File: config.mk
export PLATFORM = ihp-sg13g2
export DESIGN_NAME = divisor
export DESIGN_NICKNAME = d
export VERILOG_FILES = /design/src/rtl/divisor_pkg.sv /design/src/rtl/divisor_paso_division.sv /design/src/rtl/divisor.sv
export SDC_FILE = /design/constraint.sdc
export NUM_CORES = 1
export LEC_CHECK = 0
export BUFFER_PORTS_ARGS = -buffer_cell sg13g2_buf_2
export CAP_MARGIN = 5
export CORE_MARGIN = 20
export CORE_UTILIZATION = 62
export CTS_BUF_LIST = sg13g2_buf_8 sg13g2_buf_16
export CTS_CLUSTER_DIAMETER = 150
export DETAILED_ROUTE_END_ITERATION = 7
export PLACE_DENSITY = 0.87
export SLEW_MARGIN = 20
export SYNTH_ARGS = -nofsm -noshare
export SYNTH_HDL_FRONTEND = slang
export SYNTH_SLANG_ARGS = --single-unit
File: constraint.sdc
create_clock -name clk -period 2.37 [get_ports clk]
set_input_delay 0.1185 -clock clk [delete_from_list [all_inputs] [get_ports clk]]
set_output_delay 0.1185 -clock clk [all_outputs]
set_load 0.005 [all_outputs]
File: src/rtl/divisor_pkg.sv
`default_nettype none
// ============================================================================
// Module      : divisor_pkg
// Description : Shared definitions for the sequential restoring divider:
//               default operand width, FSM state encoding and the quotient
//               returned on divide-by-zero.
// Options     : DIVISOR_SIGNED_EN (see divisor.sv)
// Revision    : 1.0  initial release
// ============================================================================
package divisor_pkg;

    // Default operand width for dividend, divisor, quotient and remainder
    localparam int DIV_N = 4;

    // State encoding, explicit 2-bit width
    localparam logic [1:0] ST_IDLE = 2'd0;
    localparam logic [1:0] ST_LOAD = 2'd1;
    localparam logic [1:0] ST_ITER = 2'd2;
    localparam logic [1:0] ST_DONE = 2'd3;

    typedef enum logic [1:0] {
        IDLE = ST_IDLE,
        LOAD = ST_LOAD,
        ITER = ST_ITER,
        DONE = ST_DONE
    } state_t;

    // Divide-by-zero quotient: all ones, sliced to the operand width by users
    localparam logic [31:0] DIV_DZ_QUOT = 32'hFFFF_FFFF;

endpackage : divisor_pkg
`default_nettype wire

File: src/rtl/divisor_paso_division.sv
`default_nettype none
// ============================================================================
// Module      : paso_division
// Description : One restoring-division step, purely combinational.
//               Shifts {A,Q} left by one, trial-subtracts M from the shifted
//               partial remainder and keeps or restores it, shifting the
//               resulting quotient bit into Q[0].
// Revision    : 1.0  initial release
// ============================================================================
module paso_division
    import divisor_pkg::*;
#(
    parameter int N = DIV_N
) (
    input  logic [N:0]   i_a,
    input  logic [N-1:0] i_q,
    input  logic [N-1:0] i_m,
    output logic [N:0]   o_a,
    output logic [N-1:0] o_q
);

    logic [N:0]   w_a_sh;
    logic [N+1:0] w_diff;
    logic         w_neg;

    // The partial remainder stays below M, so A[N] is zero on entry; the full
    // {A,Q[N-1]} is still fed to the subtractor so the borrow lands in the MSB.
    assign w_a_sh = {i_a[N-1:0], i_q[N-1]};
    assign w_diff = {i_a, i_q[N-1]} - {2'b00, i_m};
    assign w_neg  = w_diff[N+1];

    // Keep the difference when non-negative, otherwise restore the shifted value
    assign o_a = w_neg ? w_a_sh : w_diff[N:0];
    assign o_q = {i_q[N-2:0], ~w_neg};

endmodule : paso_division
`default_nettype wire

File: src/rtl/divisor.sv
`default_nettype none
// ============================================================================
// Module      : divisor
// Description : Sequential restoring divider with init/done handshake.
//               IDLE -> LOAD -> ITER (N cycles) -> DONE -> IDLE.
//               Divide-by-zero skips ITER and returns C=all ones, R=DV, dz=1.
// Options     : DIVISOR_SIGNED_EN - two's-complement operands, truncating
//               division (remainder takes the dividend's sign).
// Revision    : 1.0  initial release
// ============================================================================
module divisor
    import divisor_pkg::*;
#(
    parameter int N = DIV_N
) (
    input  logic         clk,
    input  logic         rst_n,
    input  logic         init,
    input  logic [N-1:0] DV,
    input  logic [N-1:0] DR,
    output logic         done,
    output logic         busy,
    output logic [N-1:0] C,
    output logic [N-1:0] R,
    output logic         dz
);

    localparam int CW = $clog2(N + 1);

    state_t         r_state;
    state_t         w_state_nxt;
    logic [N:0]     r_a;
    logic [N-1:0]   r_q;
    logic [N-1:0]   r_m;
    logic [CW-1:0]  r_cnt;

    logic [N:0]     w_a_step;
    logic [N-1:0]   w_q_step;
    logic [N-1:0]   w_dv_mag;
    logic [N-1:0]   w_dr_mag;
    logic [N-1:0]   w_c_final;
    logic [N-1:0]   w_r_final;
    logic           w_last;

    assign w_last = (r_cnt == CW'(1));

`ifdef DIVISOR_SIGNED_EN
    logic r_sign_q;
    logic r_sign_r;

    // Operands enter the iteration as magnitudes; -MIN still fits as unsigned
    assign w_dv_mag = DV[N-1] ? -DV : DV;
    assign w_dr_mag = DR[N-1] ? -DR : DR;

    // Sign correction folded into the DONE entry. MIN/-1 yields magnitude
    // 2^(N-1) with a positive sign, which reads back as MIN.
    assign w_c_final = r_sign_q ? -w_q_step : w_q_step;
    assign w_r_final = r_sign_r ? -w_a_step[N-1:0] : w_a_step[N-1:0];

    // Record the result signs at LOAD
    always_ff @(posedge clk or negedge rst_n) begin
        if (!rst_n) begin
            r_sign_q <= 1'b0;
            r_sign_r <= 1'b0;
        end else if (r_state == LOAD) begin
            r_sign_q <= DV[N-1] ^ DR[N-1];
            r_sign_r <= DV[N-1];
        end
    end
`else
    assign w_dv_mag  = DV;
    assign w_dr_mag  = DR;
    assign w_c_final = w_q_step;
    assign w_r_final = w_a_step[N-1:0];
`endif

    paso_division #(.N(N)) u_paso (
        .i_a (r_a),
        .i_q (r_q),
        .i_m (r_m),
        .o_a (w_a_step),
        .o_q (w_q_step)
    );

    // State register
    always_ff @(posedge clk or negedge rst_n) begin
        if (!rst_n) begin
            r_state <= IDLE;
        end else begin
            r_state <= w_state_nxt;
        end
    end

    // Next-state decode; init is only looked at in IDLE
    always_comb begin
        w_state_nxt = r_state;
        case (r_state)
            IDLE:    w_state_nxt = init ? LOAD : IDLE;
            LOAD:    w_state_nxt = (DR == '0) ? DONE : ITER;
            ITER:    w_state_nxt = w_last ? DONE : ITER;
            DONE:    w_state_nxt = IDLE;
            default: w_state_nxt = IDLE;
        endcase
    end

    assign done = (r_state == DONE);
    assign busy = (r_state != IDLE);

    // Datapath: operand capture, iteration and result registers
    always_ff @(posedge clk or negedge rst_n) begin
        if (!rst_n) begin
            r_a   <= '0;
            r_q   <= '0;
            r_m   <= '0;
            r_cnt <= '0;
            C     <= '0;
            R     <= '0;
            dz    <= 1'b0;
        end else begin
            case (r_state)
                LOAD: begin
                    r_a   <= '0;
                    r_q   <= w_dv_mag;
                    r_m   <= w_dr_mag;
                    r_cnt <= CW'(N);
                    if (DR == '0) begin
                        C  <= DIV_DZ_QUOT[N-1:0];
                        R  <= DV;
                        dz <= 1'b1;
                    end else begin
                        dz <= 1'b0;
                    end
                end
                ITER: begin
                    r_a   <= w_a_step;
                    r_q   <= w_q_step;
                    r_cnt <= r_cnt - CW'(1);
                    if (w_last) begin
                        C <= w_c_final;
                        R <= w_r_final;
                    end
                end
                default: begin
                end
            endcase
        end
    end

endmodule : divisor
`default_nettype wire

* Word-level counts from Yosys, hierarchy flattened
Cells that the tools add are included.
Cells by class: bitwise gates (word level) 1, div/mod/pow operators 0, shifts and indexed selects 0, equality and inequality tests 6, reductions and logical operators 5, multiplexer cells 15, $lt $le $gt $ge 0, multipliers 0, add/sub/neg operators 2
Operators by type and width (number):
- $pmux 4 s2 | 3
- $mux 4 | 4
- $pmux 5 s2 | 1
- $pmux 2 s4 | 1
- $pmux 3 s2 | 1
- $sub 6x4->6 | 1
- $mux 5 | 1
- $eq 2x2->1 const B | 2
- $logic_not 4->1 | 1
- $mux 1 | 4
- $ne 2x2->1 const B | 2
- $reduce_bool 2->1 | 2
- $eq 3x1->1 const B | 1
- $reduce_and 3->1 | 1
- $sub 3x1->3 const B | 1
- $eq 2x1->1 const B | 1
- $logic_not 2->1 | 1
- $not 1->1 | 1
Storage, ports and cells: register bits 27, bits in latches 0, output and inout bits 11, ROM bits 0, word-level logic and storage cells 37, bits in writable memories 0, memories 0, input bits 11

* Depth between registers and ports, before layout
Gate-level depths: netlist of the first run.
depth in word-level cells 4, mapped depth 7, gate-level depth less buffers 6

* By module
A second synthesis of the first run with hierarchy kept.
Unflattened totals: cell total of the unflattened synthesis 164, area, all modules 2837.6 um^2
Modules (own cells, without submodules):
- divisor | seq. area each 1322.7 um^2, cells each 126, times used 1, area each 2434.9 um^2
- paso_division | seq. area each 0.0 um^2, cells each 38, times used 1, area each 402.7 um^2

* Worst setup path before layout of the first run
Ideal clock, no wire load.
kind reg-to-reg, start reg r_a[1], end reg R[0], required time 2246 ps, stages on the path, launching flop included 8, setup slack 1146 ps, arrival time 1099 ps, buffers on the path 1, setup time 124 ps, clock period less this slack 1224 ps, cell sequence dfrbpq_1 > nor2b_2 > nor3_1 > or3_1 > a221oi_1 > buf_2 > nand4_1 > nand4_1
On the way: cells in the longest elaborated chain, start to end 4
RTL lines:
- start, declared | RTL line divisor.sv:32 | logic [N:0] r_a;
- start signal, assigned | RTL line divisor.sv:135 | r_a <= w_a_step;
- $sub 6x4->6 | RTL line divisor_paso_division.sv:29 | assign w_diff = {i_a, i_q[N-1]} - {2'b00, i_m};
- $mux 5 | RTL line divisor_paso_division.sv:33 | assign o_a = w_neg ? w_a_sh : w_diff[N:0];
- $mux 4 | RTL line divisor.sv:138 | if (w_last) begin
- $pmux 4 s2 | RTL line divisor.sv:120 | case (r_state)
- end signal, assigned | RTL line divisor.sv:140 | R <= w_r_final;
- end, declared | RTL line divisor.sv:24 | output logic [N-1:0] R,
Every way passes these cells. The select of a mux whose other input is x is not followed. A chain may end at the register's enable or synchronous reset.

* Final worst setup path of the first run
start reg r_a[0], end reg R[1]
On the way: cells in the longest elaborated chain, start to end 4
RTL lines (RTL line):
- $sub 6x4->6 | divisor_paso_division.sv:29
- $mux 5 (*) | divisor_paso_division.sv:33
- $mux 4 (*) | divisor.sv:138
- $pmux 4 s2 (*) | divisor.sv:120
Every way passes the cells marked *; elsewhere a longest branch is shown, timed or not. The select of a mux whose other input is x is not followed.

==> flow_summary.json, run 1 <==
{
  "status": "finished, final reports clean",
  "dieWidth_um": 108,
  "yosys_register_bits": 27,
  "hold_violations": 0,
  "firstDrtPassIters": 4,
  "ff2ff_path_depth": 7,
  "fmax_mhz": 626,
  "finalInstanceArea_mm2": 0.00315,
  "n_antenna_cell": 0,
  "clockBufferDepth": 2,
  "clk_pin_slew_worst_paths_ns": 0.03,
  "dp_slack_ns": 0.784,
  "multi_input_area_mm2": 0.00135,
  "setup-violations-final": 0,
  "overflow": 0,
  "final_cell_mix": "27 x dfrbpq_1, 21 x buf_2, 16 x inv_1",
  "seq_area_frac_synth": 0.467,
  "p_leak_nw": 93.2,
  "worst_setup_path_end_kind": "register",
  "powerDensity_mw_per_mm2": 653,
  "place_congestion": 0.493,
  "yosysUniqueCellTypes": 28,
  "dpl_cell_area_mm2": 0.00303,
  "fp.dieH_um": 108,
  "yosysWarnings": 1,
  "cts_setup_buffers": 0,
  "antenna_found_initial": 0,
  "start_util": 0.656,
  "switching_share": 0.325,
  "whs_path_depth": 3,
  "die-area_mm2": 0.0116,
  "drt_iter0_markers": 130,
  "fillers": 190,
  "grt_pass1_vias": 1443,
  "drv_slew": 0,
  "worstSkewPairLatency_ns": 0.14,
  "hold_path.class": "in -> reg",
  "arrival_ns": 1.61,
  "fin_ws_ns": 0.773,
  "worst_pin_slew_ns": 0.378,
  "fin_nets": 227,
  "wl_um": 5660,
  "period_share": 0.674,
  "cts-root-buf": "buf_8",
  "numCtsBuffers": 5,
  "critPathMaxFanout": 8,
  "max-vdd-ir-drop_mv": 5.60,
  "clock_power_share": 0.129,
  "hold_slack_ns": 0.147,
  "viasPerCell": 6.96,
  "drv_cap": 0,
  "max_slew_margin": 0.849,
  "via_count": 1497,
  "core_area_mm2": 0.00432,
  "numPortBuffers": 21,
  "ctsHoldBuffers": 0,
  "ctsResizeCount": 0,
  "io_pins": 22,
  "critPathRequiredTime_ns": 2.38,
  "netlist_area_mm2": 0.00283,
  "final_common_cell": "dfrbpq_1",
  "syn_area_per_cell_um2": 15.4,
  "skew_ns": 0.00152,
  "syn_nets": 195,
  "dp_hpwl_um": 4340,
  "intPower_mw": 1.39,
  "combPwrFrac": 0.385,
  "grt_first_pass_wirelength_um": 9050,
  "min_period_ns": 1.60,
  "area_growth_pct": 11.3,
  "tns_ns": 0,
  "cts-htree-levels": 2,
  "rrSetupSlack_ns": 0.77,
  "grt_setup_unrepaired": "false",
  "ant_nets": 0,
  "clock_sink_count": 27,
  "regArea_mm2": 0.00132,
  "rows": 17,
  "routedWlPerCell_um": 26.3,
  "p_seq_frac": 0.487,
  "crit_type": "reg -> reg",
  "synth_cells": 184,
  "grtUsageTotal": 0.0729,
  "cts_tree": "done",
  "grt_max_degree": 9,
  "drive_above_1_share": 0.140,
  "switchingPower_mw": 0.669,
  "drv_fanout": 0,
  "nWellTaps": 0,
  "drc_errors": 0,
  "finalPower_mw": 2.06,
  "worst_setup_path_start_kind": "register"
}
[power by group through the flow]
stage,Combinational [mW],Sequential (mW),Clock [mW]
3_5_place_dp,0.781,1.00,0
4_1_cts,0.790,1.00,0.268
5_1_grt,0.881,1.02,0.282
2_1_floorplan,0.578,0.974,0
6_report,0.791,1.00,0.264
3_3_place_gp,0.736,0.991,0
[metal layers]
metal,wire [um],share of wire,up-vias,track usage
Metal2,2960,0.52,678,0.207
Metal1,-,-,721,-
Metal3,2150,0.38,96,0.0963
Metal5,6,0.0011,-,0
Metal4,541,0.096,2,0.00303
[synthesized netlist by cell type]
master    instances  share of area
and2_1            6          0.019
nor4_1            1         0.0038
or2_2             1         0.0038
o21ai_1          15          0.048
nand2b_1         10          0.032
a21o_1            9          0.040
nor2_1           13          0.033
nand3_1          10          0.032
nor3_1            8          0.026
a21oi_1          10          0.032
xnor2_1           2          0.010
nand2b_2          1         0.0051
mux2_1            6          0.038
xor2_1            1         0.0051
buf_1             4          0.010
nand2_1          12          0.031
inv_1            15          0.029
a221oi_1          4          0.021
buf_2             1         0.0032
a22oi_1           7          0.027
nor2b_2           1         0.0045
nor2b_1           5          0.016
dfrbpq_1         27           0.47
or2_1             5          0.016
buf_4             3          0.015
nor4_2            1         0.0077
or3_1             1         0.0045
nand4_1           5          0.019
[flip-flops by register name (all words and copies together), names as in the netlist]
signal   count
r_q          4
r_m          4
dz           1
r_state      2
r_a          5
r_cnt        3
C            4
R            4
[worst paths after layout]
check | startpoint | to
worst max-delay path | r_a[0]$_DFFE_PN0P_ | R[1]$_DFFE_PN0P_
worst min-delay path | DR[1] | r_m[1]$_DFFE_PN0P_
worst max register to register | r_a[0]$_DFFE_PN0P_ | R[1]$_DFFE_PN0P_
worst min register to register | C[1]$_DFFE_PN0P_ | C[1]$_DFFE_PN0P_
max in group asynchronous | rst_n | r_m[3]$_DFFE_PN0P_
min in group asynchronous | rst_n | C[3]$_DFFE_PN0P_
[critical path, cell delays in order (launching register included)]
cell      delay [ns]
dfrbpq_1        0.24
nor2b_1         0.15
a21o_1          0.13
a21oi_1         0.11
a221oi_1        0.36
buf_1           0.24
a21o_1          0.14
nand4_1         0.10
[layout make-up]
type                       instances  area share
clock inverter                     1     0.00173
timing repair buffer              33      0.0881
sequential                        27       0.420
inverter                          15      0.0259
clock buffer                       5      0.0374
multi-input combinational        134       0.427
[stage by stage]
stage | cells | util
2_1_floorplan | 184 | -
3_3_place_gp | 209 | 0.701
3_5_place_dp | 209 | 0.701
4_1_cts | 215 | 0.730
5_1_grt | 215 | 0.730
6_report | 215 | 0.730
[cells by family (layout without fill, tap and decap cells)]
kind of cell / count (synthesis) / count (layout) / share of synthesized area
AOI/OAI and AO/OA: 45 / 45 / 0.168
xor gates and xnor gates: 3 / 3 / 0.0154
buffers and inverters: 23 / 54 / 0.0577
DFF: 27 / 27 / 0.467
muxes: 6 / 6 / 0.0384
and+or+nand+nor: 80 / 80 / 0.254
(Power assumes the default switching activity.)
==> inputs of run 2 (changes only) <==
- CORE_ASPECT_RATIO: unset -> 0.75
- CORE_UTILIZATION: 62 -> 52
- PLACE_DENSITY: 0.87 -> 0.77
- clock period: 2.37 -> 1.3 ns (I/O delays scaled with it)
==> flow_summary.json, run 2 (synthesized netlist as in run 1, its figures left out) <==
{
  "worst_setup_path_end_kind": "register",
  "multi_input_area_mm2": 0.00137,
  "worstSkewPairLatency_ns": 0.14,
  "finalInstanceArea_mm2": 0.00337,
  "critPathMaxFanout": 5,
  "hold_path.class": "in -> reg",
  "ant_nets": 0,
  "antenna_found_initial": 0,
  "die-area_mm2": 0.0130,
  "numPortBuffers": 21,
  "max_slew_margin": 0.908,
  "powerDensity_mw_per_mm2": 1200,
  "clockBufferDepth": 2,
  "hold_slack_ns": 0.0875,
  "grt_first_pass_wirelength_um": 9100,
  "area_growth_pct": 19.2,
  "drv_cap": 0,
  "drv_slew": 0,
  "max-vdd-ir-drop_mv": 8.53,
  "drive_above_1_share": 0.199,
  "dp_slack_ns": -0.0215,
  "p_leak_nw": 130,
  "overflow": 0,
  "drv_fanout": 0,
  "status": "finished, final reports clean",
  "clock_sink_count": 27,
  "n_antenna_cell": 0,
  "nWellTaps": 0,
  "cts-root-buf": "buf_8",
  "via_count": 1512,
  "routedWlPerCell_um": 24.4,
  "rows": 16,
  "clk_pin_slew_worst_paths_ns": 0.03,
  "skew_ns": 0.00273,
  "fin_util": 0.657,
  "hold_violations": 0,
  "grtUsageTotal": 0.0626,
  "grt_pass1_vias": 1488,
  "critPathRequiredTime_ns": 1.32,
  "cp_slowest_cell": "dfrbpq_2",
  "fin_ws_ns": 0.0258,
  "dpl_cell_area_mm2": 0.00313,
  "fin_nets": 248,
  "dp_hpwl_um": 4550,
  "crit_top_cell": "a21o_1",
  "worst_setup_path_start_kind": "register",
  "regArea_mm2": 0.00133,
  "final_cell_mix": "26 x buf_2, 25 x buf_1, 24 x dfrbpq_1",
  "min_period_ns": 1.27,
  "wl_um": 5760,
  "ctsHoldBuffers": 0,
  "largest_reg_flops": 5,
  "firstDrtPassIters": 4,
  "cpLargestDelayFamily": "compound AO/OA/AOI/OAI gates",
  "setup-violations-final": 0,
  "place_congestion": 0.491,
  "io_pins": 22,
  "core_area_mm2": 0.00514,
  "grt_max_degree": 9,
  "dieWidth_um": 125,
  "period_share": 0.980,
  "drt_iter0_markers": 153,
  "fp.dieH_um": 104,
  "tns_ns": 0,
  "arrival_ns": 1.29,
  "cts-htree-levels": 2,
  "crit_type": "reg -> reg",
  "fillers": 256,
  "drc_errors": 0,
  "largest-register": "r_a",
  "viasPerCell": 6.41,
  "start_util": 0.551,
  "final_common_cell": "buf_2",
  "crit_chain": "nand2b_2 -> a21o_1 -> a21oi_2 -> a221oi_1 -> buf_4 -> buf_2 -> a21o_1 -> nand3_1",
  "cts_tree": "done",
  "fmax_mhz": 785,
  "worst_pin_slew_ns": 0.230,
  "cpPeakStageDelay_ns": 0.19,
  "numCtsBuffers": 5,
  "worst-path-buf-inv": 2
}
-- run 2: final timing paths --
| check | start | end | slack (ns) | cells past startpoint |
|---|---|---|---|---|
| worst max-delay path | r_q[3]$_DFFE_PN0P_ | r_a[1]$_DFFE_PN0P_ | 0.03 | 8 |
| worst min-delay path | DR[1] | r_m[1]$_DFFE_PN0P_ | 0.09 | 3 |
| worst max register to register | r_q[3]$_DFFE_PN0P_ | r_a[1]$_DFFE_PN0P_ | 0.03 | 8 |
| worst min register to register | R[3]$_DFFE_PN0P_ | R[3]$_DFFE_PN0P_ | 0.30 | 2 |
| max in group asynchronous | rst_n | r_m[1]$_DFFE_PN0P_ | 0.85 | 2 |
| min in group asynchronous | rst_n | r_q[1]$_DFFE_PN0P_ | 0.15 | 1 |
-- run 2: metal layers --
| metal | global-route usage | vias up | wire [um] |
|---|---|---|---|
| Metal1 | - | 764 | - |
| Metal2 | 0.161 | 686 | 2910 |
| Metal3 | 0.0978 | 60 | 2530 |
| Metal4 | 0 | 2 | 297 |
| Metal5 | 0 | - | 18 |
-- run 2: timing repair --
action,4_1_cts,5_1_grt
pin swaps,1,6
endpoints found under the setup margin,2,9
gates resized for setup,0,15
hold endpoints to repair,0,0
setup buffers,2,7
-- run 2: metrics by stage --
| stage | total power [mW] | cells |
|---|---|---|
| finish | 4.04 | 236 |
| global route | 4.29 | 236 |
| CTS | 3.85 | 229 |
| detailed placement | 3.34 | 221 |
| global placement | 3.27 | 221 |
| floorplan | 2.83 | 184 |
-- run 2: area by class of cell --
class | instances | area share
clock buffers | 5 | 0.0349
clock inverters | 1 | 0.00161
inverters | 15 | 0.0242
multi-input cells | 134 | 0.406
flip-flops and latches | 27 | 0.394
repair buffers | 54 | 0.139
-- run 2: worst register-to-register path, delay by kind of cell (launching register included) --
family / cells / stage delay [ns]
flops: 1 / 0.19
compound gates: 4 / 0.52
buf+inv: 2 / 0.26
simple gates: 2 / 0.19
-- run 2: report_power, final --
group | internal (mW) | switching (mW)
combinational | 0.838 | 0.890
clock | 0.286 | 0.192
sequential | 1.63 | 0.206
total | 2.75 | 1.29
